## src/rtl/light_seq.sv

```systemverilog
// light_seq: lamp driver with optional power-on lamp walk, direct lamp
// selection and an alarm blink.
// Build option: define LIGHT_SEQ_LAMP_TEST_EN to compile in the power-on walk
// (WALK state, walk index and busy flag); without it reset enters RUN.
module light_seq #(
  parameter int unsigned NL  = 4,
  parameter int unsigned DIV = 25000000,
  localparam int unsigned MW = $clog2(NL)
) (
  input  logic          clk,
  input  logic          rst_n,
  input  logic [MW-1:0] mode,
  input  logic          mode_vld,
  input  logic          alarm,
  output logic [NL-1:0] lamp,
  output logic          busy
);

  localparam int unsigned CW = $clog2(DIV);

  typedef enum logic [1:0] {
    S_RUN   = 2'd0,
`ifdef LIGHT_SEQ_LAMP_TEST_EN
    S_WALK  = 2'd2,
`endif
    S_ALARM = 2'd1
  } state_t;

  state_t          state_q, state_d;
  logic [CW-1:0]   cnt_q, cnt_d;
  logic [MW-1:0]   mreg_q, mreg_d;
  logic [NL-1:0]   lamp_q, lamp_d;
  logic            tick;
`ifdef LIGHT_SEQ_LAMP_TEST_EN
  logic [MW-1:0]   widx_q, widx_d;
  logic            busy_q, busy_d;
`endif

  // One-hot decode of a lamp index; out-of-range indices light nothing.
  function automatic logic [NL-1:0] onehot(input logic [MW-1:0] idx);
    if (32'(idx) < NL) return NL'(1) << idx;
    else               return '0;
  endfunction

  assign tick = (cnt_q == CW'(DIV - 1));

  // Next-state, counter, mode register and lamp pattern.
  always_comb begin
    state_d = state_q;
    cnt_d   = tick ? '0 : cnt_q + CW'(1);
    mreg_d  = mode_vld ? mode : mreg_q;
    lamp_d  = lamp_q;
`ifdef LIGHT_SEQ_LAMP_TEST_EN
    widx_d  = widx_q;
`endif
    case (state_q)
`ifdef LIGHT_SEQ_LAMP_TEST_EN
      S_WALK: begin
        if (alarm) begin
          state_d = S_ALARM;
          cnt_d   = '0;
          lamp_d  = '1;
        end else begin
          // lamp trails widx by one clock so every walk slot lasts DIV clocks
          lamp_d = onehot(widx_q);
          if (tick) begin
            if (widx_q == MW'(NL - 1)) state_d = S_RUN;
            else                       widx_d  = widx_q + MW'(1);
          end
        end
      end
`endif
      S_RUN: begin
        if (alarm) begin
          state_d = S_ALARM;
          cnt_d   = '0;
          lamp_d  = '1;
        end else begin
          lamp_d = onehot(mreg_d);
        end
      end
      S_ALARM: begin
        if (!alarm) begin
          state_d = S_RUN;
          lamp_d  = onehot(mreg_d);
        end else if (tick) begin
          lamp_d = ~lamp_q;
        end
      end
      default: begin
        state_d = S_RUN;
        lamp_d  = onehot(mreg_d);
      end
    endcase
`ifdef LIGHT_SEQ_LAMP_TEST_EN
    busy_d = (state_d == S_WALK);
`endif
  end

  // State and output registers.
  always_ff @(posedge clk or negedge rst_n) begin
    if (!rst_n) begin
`ifdef LIGHT_SEQ_LAMP_TEST_EN
      state_q <= S_WALK;
      widx_q  <= '0;
      busy_q  <= 1'b0;
`else
      state_q <= S_RUN;
`endif
      cnt_q   <= '0;
      mreg_q  <= '0;
      lamp_q  <= '0;
    end else begin
`ifdef LIGHT_SEQ_LAMP_TEST_EN
      widx_q  <= widx_d;
      busy_q  <= busy_d;
`endif
      state_q <= state_d;
      cnt_q   <= cnt_d;
      mreg_q  <= mreg_d;
      lamp_q  <= lamp_d;
    end
  end

  assign lamp = lamp_q;
`ifdef LIGHT_SEQ_LAMP_TEST_EN
  assign busy = busy_q;
`else
  assign busy = 1'b0;
`endif

endmodule

```

## config.mk

```make
export PLATFORM = ihp-sg13g2
export DESIGN_NAME = light_seq
export DESIGN_NICKNAME = d
export VERILOG_FILES = /design/src/rtl/light_seq.sv
export SDC_FILE = /design/constraint.sdc
export NUM_CORES = 1
export LEC_CHECK = 0
export BUFFER_PORTS_ARGS = -buffer_cell sg13g2_buf_1
export CAP_MARGIN = 40
export CORE_MARGIN = 25
export CORE_UTILIZATION = 55
export DETAILED_ROUTE_END_ITERATION = 12
export PLACE_DENSITY = 0.76
export SYNTH_ARGS = -nofsm -noshare
export SYNTH_HDL_FRONTEND = slang
export SYNTH_SLANG_ARGS = --single-unit
```

## constraint.sdc

```tcl
create_clock -name clk -period 1.3 [get_ports clk]
set_input_delay 0.325 -clock clk [delete_from_list [all_inputs] [get_ports clk]]
set_output_delay 0.325 -clock clk [all_outputs]
set_load 0.005 [all_outputs]
```

## Word-level counts from Yosys, hierarchy flattened

Index checks and enable logic that the tools add are counted.

- Flip-flop bits (word level): 33
- Bits in latches: 0
- Memory bits (writable): 0
- ROM bits: 0
- Output and inout port bits: 5
- Memories: 0

- $add $sub $neg: 1
- Multipliers: 0
- Divide/modulo/power cells: 0
- Order comparisons: 0
- Eq/ne operators: 5
- Shift operators: 1
- Mux-type cells: 11
- Bitwise gates (word level): 1
- Reductions and logical operators: 2

Operators with widths:

| operator | number |
|---|---|
| $mux W25 | 3 |
| $add A25 B1 Y25 const B | 1 |
| $eq A25 B25 Y1 const B | 1 |
| $mux W4 | 3 |
| $pmux W4 S2 | 1 |
| $mux W2 | 3 |
| $ne A2 B2 Y1 const B | 2 |
| $not A4 Y4 | 1 |
| $pmux W2 S2 | 1 |
| $shl A1 B2 Y4 const A | 1 |
| $ne A3 B3 Y1 const B | 1 |
| $eq A2 B1 Y1 const B | 1 |
| $logic_not A2 Y1 | 1 |
| $reduce_and A2 Y1 | 1 |

## Logic depth before layout (Yosys ltp)

Gate-level depths: netlist of the first run.

- Depth in word-level cells: 4
- Depth in mapped cells: 8

## Worst setup path after synthesis of the first run

Ideal clock, no wire load.

- Path type: register -> register
- Start: reg cnt_q[12]
- End: reg cnt_q[14]
- Arrival time: 0.992 ns
- Data required time: 1.175 ns
- Setup slack: 0.183 ns
- Stages on the path, launching flop included: 8
- Path through: dfrbpq_1 > nand4_1 > nor4_1 > and4_1 > buf_4 > or2_2 > buf_8 > a21oi_1

- Longest elaborated chain between the ends: 4
- Elaborated cells between the ends (all ways): 5

Ends and longest elaborated chain:

| what | RTL line | source |
|---|---|---|
| start: declaration | 30 | `logic [CW-1:0] cnt_q, cnt_d;` |
| start signal: assignment | 119 | `cnt_q <= cnt_d;` |
| $add A25 B1 Y25 / $eq A25 B25 Y1 (equally long branches) | 50, 45 |  |
| $mux W25 * | 50 | `cnt_d = tick ? '0 : cnt_q + CW'(1);` |
| $mux W25 | 74 | `if (alarm) begin` |
| $mux W25 * | 56 | `case (state_q)` |
| net cnt_d[14] | 30 |  |

Mark *: on every way through the listed nets, which the timed path passes. The rest lies on a longest branch.
A chain may end at the register's enable or synchronous reset.

## Worst setup path after layout of the first run

- Start: reg cnt_q[2]
- End: reg lamp_q[2], in the netlist lamp[2]

- Longest elaborated chain between the ends: 2

Ends and longest elaborated chain:

| what | RTL line | source |
|---|---|---|
| $eq A25 B25 Y1 | 45 | `assign tick = (cnt_q == CW'(DIV - 1));` |
| $ne A3 B3 Y1 (no source line) | - |  |
| end signal: assignment | 121 | `lamp_q <= lamp_d;` |
| end: declaration | 32 | `logic [NL-1:0] lamp_q, lamp_d;` |

Every way passes these cells.

==> results of run 1 <==
[sequential cells by signal, summed over array words and instances, names as in the netlist]
| signal | flops |
|---|---|
| cnt_q | 25 |
| lamp | 4 |
| mreg_q | 2 |
| state_q | 1 |
[path summary, 6_finish.rpt]
check	slack, ps	end
max reg2reg	80	lamp[2]
max	80	lamp[2]
min	260	state_q[0]
min in group asynchronous	430	cnt_q[8]
min reg2reg	300	cnt_q[0]
max in group asynchronous	570	cnt_q[19]
[cell type report]
| class | count | area share (%) |
|---|---|---|
| multi-input cells | 118 | 39.34 |
| flip-flops and latches | 32 | 48.73 |
| clock buffers | 9 | 4.052 |
| inverters | 4 | 0.6753 |
| repair buffers | 26 | 6.978 |
| tie cells | 1 | 0.2251 |
[cells in the mapped netlist]
cell and instances:
and3_1 1, nor4_1 2, or3_1 4, a21oi_1 3, nor3_1 3, tielo 1, nand2b_1 3, nand4_1 12
nand3b_1 10, nor2_1 23, buf_2 1, nor2_2 3, nor3_2 1, nor2b_1 1, or2_2 1, o21ai_1 4
and4_1 3, buf_4 2, buf_8 1, buf_1 4, and2_1 3, xnor2_1 9, or4_1 1, inv_1 4
nand2_1 8, xor2_1 11, dfrbpq_1 32, mux2_1 2, nand3_1 10
[worst register-to-register path: stages, from the launching register on]
cell	delay, ps
dfrbpq_1	220
and4_1	200
and3_1	190
and4_1	200
buf_8	100
nand3b_1	80
nand4_1	100
[per-layer routing]
layer | vias up | wire (µm) | track usage (%)
Metal3 | 17 | 1866 | 6.332
Metal4 | 0 | 61 | 0
Metal1 | 643 | - | -
Metal5 | - | 0 | 0
Metal2 | 487 | 2313 | 11.02
[power by group]
part	internal [W]	switching [W]	total [W]
Sequential	0.00142	0.0000400	0.00146
Combinational	0.0000582	0.0000591	0.000117
Clock	0.000252	0.000208	0.000461
Total	0.00173	0.000308	0.00203
[cells by family after synthesis]
kind of cell	synth area share, %
mux	1.232
buf+inv	3.820
compound gates	2.157
xor+xnor	9.858
flops	53.23
other cells	0.2465
simple gates	29.45
[through the flow]
step / power, W / setup slack (ps) / hold slack, ps / utilization (%) / std cells
CTS: 0.002047 / 53.03 / 242.4 / 64.75 / 188
global route: 0.002119 / 12.96 / 234.3 / 65.38 / 190
floorplan: 0.001533 / 183.1 / 284.4 / - / 163
detailed placement: 0.001583 / 65.95 / 308.5 / 62.10 / 179
global placement: 0.001575 / 124.9 / 297.6 / 62.10 / 179
finish: 0.002034 / 80.65 / 255.4 / 65.38 / 190
[timing repair]
action                     4_1_cts  5_1_grt
gates resized for setup          0        3
setup buffers                    0        2
setup endpoints to repair        0       11
==> metrics, run 1 <==
status finished, final reports clean; Die H between 100 and 150 µm; Netlist cell types 29; CTS tree done; num ports 11; first-pass GRT wire length 7.092 mm; global route total overflow 0; Reg-to-Reg Start cnt_q[2]; largest net degree at the start of global routing 9; max-fanout violation count 0; post-synth top area cell dfrbpq_1; nets@finish 198; crit-path leading delay family simple AND/OR/NAND/NOR gates; Max IR drop VDD between 0.01 and 0.015 V; Post-Synthesis Cell Area between 0.002 and 0.003 mm²; crit path max-delay cell type dfrbpq_1; worst skew pair latency between 200 and 250 ps; top-area cell type share of the netlist area a little over half; Worst EP required 1380 ps; CP bufs+invs 1; diode count 0; critical path depth in cells 6; # hold bufs at CTS 0; Crit Path Category reg -> reg; worst-path fanout max 8; crit-path cells and4_1 -> and3_1 -> and4_1 -> buf_8 -> nand3b_1 -> nand4_1; most common cell after layout, fill and taps aside dfrbpq_1; Worst-path clk slew ~30 ps; # port buffers 9; tap cells 0; crit path time final approximately 1200 ps; Initial DRT Pass Iterations 4; final max-slew violation count 0; core box area a little under 0.005 mm²; total CTS buffers 9; top cells by area, synth dfrbpq_1 53%, nor2_1 5.7%, xor2_1 5.4%, nand4_1 4.4%, xnor2_1 4.4%; Clock Skews roughly 4 ps; Ys Warns 1; Syn Nets about 170; Vias/cell just over 6; sum of negative setup slack 0 ps; P_leak 123.1 nW; CTS root buf buf_4; DRT Wirelength between 4 and 5 mm; worst-margin pin slew 305.8 ps; full die area around 0.015 mm²; CP peak stage delay approximately 220 ps; Final period util a little over nine tenths; fillcell total between 200 and 250; detailed placement HPWL around 3.2 mm; Hold Path Stages 1; initial antenna violation count 0; gp weighted congestion 0.5049; drt initial violations approximately 110; Cell Rows 18; worst r2r path cells 6; fin area between 0.003 and 0.004 mm²; Worst Setup SP cnt_q[2]; most frequent cells in the layout 30 x dfrbpq_1, 23 x nor2_1, 22 x buf_1; Finish-stage setup viols 0; Initial Util between 50% and 60%; Hold Crit Start alarm; max-cap violations 0; total track usage under 10%; most frequent cell on the critical path and4_1; antenna-violating nets left 0; fmax approximately 820 MHz; CTS sink cnt 32; share of layout cells above drive strength 1 roughly 11%; P&R area growth vs syn 9.489%; Reg area between 0.0015 and 0.002 mm²; Cell Area, Placed 0.003063 mm²; crit end category register; Max transition margin roughly 88%; CP arrival about 1300 ps; register bit total from synthesis 32; vias about 1100; die width between 100 and 150 µm; Hold WC Path Type in -> reg; Syn Inst Count approximately 160; register area share after synthesis approximately 53%; unrepaired setup endpoints after global routing false; startpoint type of the worst setup path register; Routed WL per cell between 20 and 25 µm; Final Hold Viols 0; number of global-route vias before repair between 1000 and 1500; Multi-input gate area 0.001268 mm²; Syn Area/Cell ~18 µm²; clock tree buffer depth 2; Power Dens Cells 631.0 mW/mm²; Post-route DRC 0; H-tree Lvls 3
No activity file was read; power rests on OpenSTA's default activity.
==> inputs of run 2 (changes only) <==
- CORE_UTILIZATION: 55 -> 53
- GPL_ROUTABILITY_DRIVEN: default -> 0
- PLACE_DENSITY: 0.76 -> 0.77
- clock period: 1.3 -> 1.1 ns (I/O delays scaled with it)
==> metrics, run 2 (synthesized netlist as in run 1, its figures left out) <==
crit end category register; final max-slew violation count 0; max-fanout violation count 0; initial antenna violation count 0; CP arrival approximately 1200 ps; worst skew pair latency roughly 220 ps; worst-margin pin slew about 270 ps; Metal4 WL 149 µm; post-route insts no fill ~220; Initial Util a little under three fifths; Worst-path clk slew around 40 ps; Clock Skews around 6.4 ps; worst flop-to-flop path endpoint cnt_q[20]; Vias/cell around 6.0; full die area ~0.016 mm²; share of layout cells above drive strength 1 approximately a fifth; Finish-stage setup viols 16; H-tree Lvls 3; Crit Path Category reg -> reg; worst-path fanout max 8; flip-flop count of the largest register after layout 25; Hold Path Stages 1; status finished, violations left; Final period util 102.9%; detailed placement HPWL 3.316 mm; antenna-violating nets left 0; crit path time final about 1100 ps; unrepaired setup endpoints after global routing true; number of global-route vias before repair 1360; most frequent cells in the layout 43 x buf_1, 25 x dfrbpq_1, 17 x nor2_1; Die H 124.5 µm; core box area 0.005309 mm²; DRT Wirelength between 4 and 5 mm; vias about 1300; setup ws final -31.80 ps; fmax between 800 and 900 MHz; Fin Hold WS 167.4 ps; Hold Crit Start alarm; die width 124.5 µm; worst r2r path cells 7; Hold WC Path Type in -> reg; tap cells 0; Largest Register cnt_q; global route total overflow 0; startpoint type of the worst setup path register; nets@finish ~220; Power Dens Cells just over 700 mW/mm²; Max transition margin about nine tenths; final core occ about 68%; total CTS buffers 9; Cell Rows 19; max-cap violations 0; failing checks setup timing; drt initial violations 65; P_leak ~130 nW; Max IR drop VDD 0.006639 V; first-pass GRT wire length between 7 and 8 mm; # port buffers 9; Metal2 Routed Length around 2.4 mm; DP Cell Count roughly 200; total track usage 4.322%; largest net degree at the start of global routing 9; clock tree buffer depth 2; Routed WL per cell 20.69 µm; diode count 0; Initial DRT Pass Iterations 4; WHS Endpoint state_q[0]; Post-route DRC 0; most common cell after layout, fill and taps aside buf_1; Reg-to-Reg Start cnt_q[0]; CTS root buf buf_4; routed length on Metal3 about 1.9 mm; # hold bufs at CTS 0; P&R area growth vs syn 21.93%; CTS sink cnt 32; internal reg-to-reg setup slack -30 ps; Final Hold Viols 0; Worst EP required roughly 1200 ps; num ports 11; CTS tree done
run 2: cell types whose count changed in the layout (fill, tap and decap cells not counted), moves of 2 or more:
cell	before	now
nor2_1	23	17
dfrbpq_2	2	7
a21oi_2	0	3
a21oi_1	3	0
nor2_2	3	9
buf_4	9	11
buf_1	22	43
buf_8	2	7
dfrbpq_1	30	25
run 2: through the flow:
step                TNS [ps]  setup WS [ps]  instance area [µm²]  total power, W
detailed placement    -468.7         -67.70                 3270        0.001907
global route           -1292         -109.6                 3591        0.002647
CTS                   -495.3         -45.37                 3522        0.002554
floorplan                  0          7.021                 2947        0.001813
finish                -249.1         -31.80                 3591        0.002555
global placement      -13.68         -9.435                 3270        0.001898
run 2: layout make-up:
cell class                 count  area, µm²
timing repair buffer          47      473.6
clock buffer                  16      181.4
sequential                    32       1580
fill                         235       1718
tie                            1      7.258
inverter                       4      21.77
multi-input combinational    118       1326
run 2: power by group:
| group | internal (W) | total [W] | switching (W) |
|---|---|---|---|
| Clock | 0.000370 | 0.000648 | 0.000278 |
| Combinational | 0.0000970 | 0.000192 | 0.0000950 |
| Sequential | 0.00168 | 0.00172 | 0.0000356 |
| Total | 0.00215 | 0.00256 | 0.000409 |
run 2: worst max-delay path by stage:
stage               from         to  slack (ps)  cells after the start
2_1_floorplan   cnt_q[2]  cnt_q[14]           7                      7
3_3_place_gp    cnt_q[3]  cnt_q[21]          -9                      6
3_5_place_dp    cnt_q[3]    lamp[2]         -70                      6
4_1_cts        cnt_q[14]    lamp[2]         -50                      6
5_1_grt        cnt_q[14]    lamp[2]        -110                      6
6_report        cnt_q[0]  cnt_q[20]         -30                      7
run 2: routing by layer:
metal	part of all wire, %	track usage (%)	vias up
Metal2	54	10.94	569
Metal4	3.3	0.08897	0
Metal3	43	6.746	32
Metal5	0	0	-
Metal1	-	-	698
run 2: worst max-delay path, cell delays in order (launching register included):
cell and delay, ps:
dfrbpq_2 200, nand4_1 130, buf_2 120, nor3_2 130, buf_8 120, nand4_1 120
xor2_1 140, nor2_2 60
run 2: repair_timing:
item / in CTS / in global routing
endpoints found under the setup margin: 17 / 20
setup buffers: 2 / 3
pin swaps: 15 / 12
resized for setup: 12 / 10
==> inputs of run 3 (changes only) <==
- ABC_AREA: default -> 1
- CTS_CLUSTER_SIZE: default -> 5
==> metrics, run 3 <==
Final Hold Viols 0; Worst Setup SP cnt_q[2]; Die H 122.0 µm; fmax slightly below 700 MHz; CTS sink cnt 32; top cells by area, synth dfrbpq_1 57%, nor3_1 7.6%, nor2_1 7.1%, nand2_1 5.8%, inv_1 5.3%; detailed placement HPWL about 3.4 mm; diode count 0; antenna-violating nets left 0; Finish-stage setup viols 21; max-cap violations 0; Post-route DRC 0; share of layout cells above drive strength 1 27.44%; setup ws final -364.2 ps; P&R area growth vs syn 36.90%; number of global-route vias before repair ~1400; Post-Synthesis Cell Area 0.002749 mm²; most frequent cells in the layout 68 x buf_1, 29 x dfrbpq_1, 21 x nor2_1; most common cell in the netlist dfrbpq_1; crit-path cells inv_2 -> nor3_2 -> nand4_1 -> nor3_2 -> buf_1 -> buf_2 -> and2_2 -> nand2_2 -> nor3_2 -> nand2_2 -> inv_2 -> nor2_2 -> nor3_2; Max transition margin 92.18%; Clock Skews between 5 and 6 ps; crit path max-delay cell type dfrbpq_2; H-tree Lvls 3; crit path to cnt_q[14]; Syn Area/Cell 15.80 µm²; Initial DRT Pass Iterations 4; die width roughly 120 µm; tap cells 0; Power Dens Cells around 670 mW/mm²; CTS root buf buf_4; DRT Wirelength approximately 5.3 mm; Ys Warns 1; most frequent cell on the critical path nor3_2; first-pass GRT wire length roughly 8.4 mm; max-fanout violation count 0; CTS tree done; Initial Util between 50% and 60%; Commonest cells post-synth 32 x dfrbpq_1, 27 x inv_1, 27 x nor2_1, 23 x nor3_1, 22 x nand2_1; Final period util 133.1%; unrepaired setup endpoints after global routing true; Netlist cell types 20; post-synth top area cell dfrbpq_1; Routed WL per cell ~20 µm; Worst EP required ~1200 ps; worst skew pair latency approximately 220 ps; total CTS buffers 9; CP peak stage delay 200 ps; # port buffers 9; final core occ 77.33%; ys flop type dfrbpq_1; worst-path fanout max 3; core box area just under 0.005 mm²; failing checks setup timing; largest net degree at the start of global routing 9; Reg-to-Reg Start cnt_q[2]; global route total overflow 0; P_leak 95.00 nW; most common cell after layout, fill and taps aside buf_1; Syn Nets between 150 and 200; total power 0.002515 W; Hold WC Path Type in -> reg; Crit Path Category reg -> reg; register bit total from synthesis 32; Syn Inst Count about 170; Vias/cell 5.462; crit end category register; worst flop-to-flop path endpoint cnt_q[14]; status finished, violations left; nets@finish 267; vias between 1000 and 1500; crit path time final roughly 1500 ps; internal reg-to-reg setup slack -360 ps; Cell Rows 18; Post-Place Worst Slack -316.8 ps; total track usage 5.201%; top-area cell type share of the netlist area 57.03%; Max IR drop VDD 0.01325 V; drt initial violations approximately 140; full die area around 0.015 mm²; clock tree buffer depth 2; register area share after synthesis between 50% and 60%; startpoint type of the worst setup path register; worst r2r path cells 13; final max-slew violation count 0; CP arrival ~1600 ps; num ports 11; flip-flop count of the largest register after layout 25; Largest Register cnt_q; Worst-path clk slew 40 ps; worst-margin pin slew 196.0 ps; initial antenna violation count 0
run 3: cell types whose count changed after synthesis, moves of 9 or more:
| cell | change |
|---|---|
| nand3b_1 | -10 |
| xor2_1 | -11 |
| nand2_1 | +14 |
| xnor2_1 | -9 |
| inv_1 | +23 |
| nor3_1 | +20 |
run 3: layout make-up:
type	count	area, µm²
clock buffer	16	181.4
fill	203	1103
inverter	27	161.5
multi-input combinational	111	1156
sequential	32	1573
tie	1	7.258
timing repair buffer	79	684.0
run 3: layer usage:
layer | share of wire (%) | routed length [µm] | global-route usage, % | up-vias
Metal1 | - | - | - | 766
Metal2 | 59 | 3127 | 14.81 | 639
Metal3 | 36 | 1896 | 6.919 | 48
Metal4 | 5.0 | 266 | 0.06466 | 0
Metal5 | 0 | 0 | 0 | -
run 3: cells by family (layout without fill, tap and decap cells):
kind of cell,after synthesis,count (layout),share of synthesized area (%)
simple gates,100,100,31.35
flops,32,32,57.03
buf+inv,30,122,6.139
compound gates,7,7,2.569
mux,4,4,2.640
other cells,1,1,0.2640
run 3: worst max-delay path: cells and delay by family, from the launching register on:
family,cells,cell delay (ps)
flops,1,200
buf+inv,4,250
simple gates,9,900
run 3: how the worst min path moves through the flow:
stage,end,start,slack (ps),depth (start not counted)
6_report,state_q[0],alarm,160,1
5_1_grt,state_q[0],alarm,150,1
4_1_cts,state_q[0],alarm,150,1
3_5_place_dp,cnt_q[22],cnt_q[22],290,2
3_3_place_gp,cnt_q[21],cnt_q[21],290,2
2_1_floorplan,cnt_q[0],cnt_q[0],250,1
run 3: through the flow:
step | TNS (ps) | cells | instance area, µm² | hold slack, ps
global placement | -2687 | 225 | 3168 | 294.2
global route | -7145 | 266 | 3763 | 146.3
floorplan | -2737 | 174 | 2769 | 247.0
finish | -5024 | 266 | 3763 | 161.4
CTS | -4939 | 265 | 3631 | 152.2
detailed placement | -3920 | 225 | 3168 | 291.9
run 3: repair_timing:
item	CTS	global route
gates resized for setup	24	26
setup endpoints to repair	20	24
pin swaps	4	6
hold buffers	0	0
setup buffers	24	11
run 3: power breakdown:
| group | internal [W] | switching, W |
|---|---|---|
| Sequential | 0.00164 | 0.0000234 |
| Clock | 0.000370 | 0.000282 |
| Combinational | 0.0000925 | 0.000104 |
| Total | 0.00211 | 0.000409 |
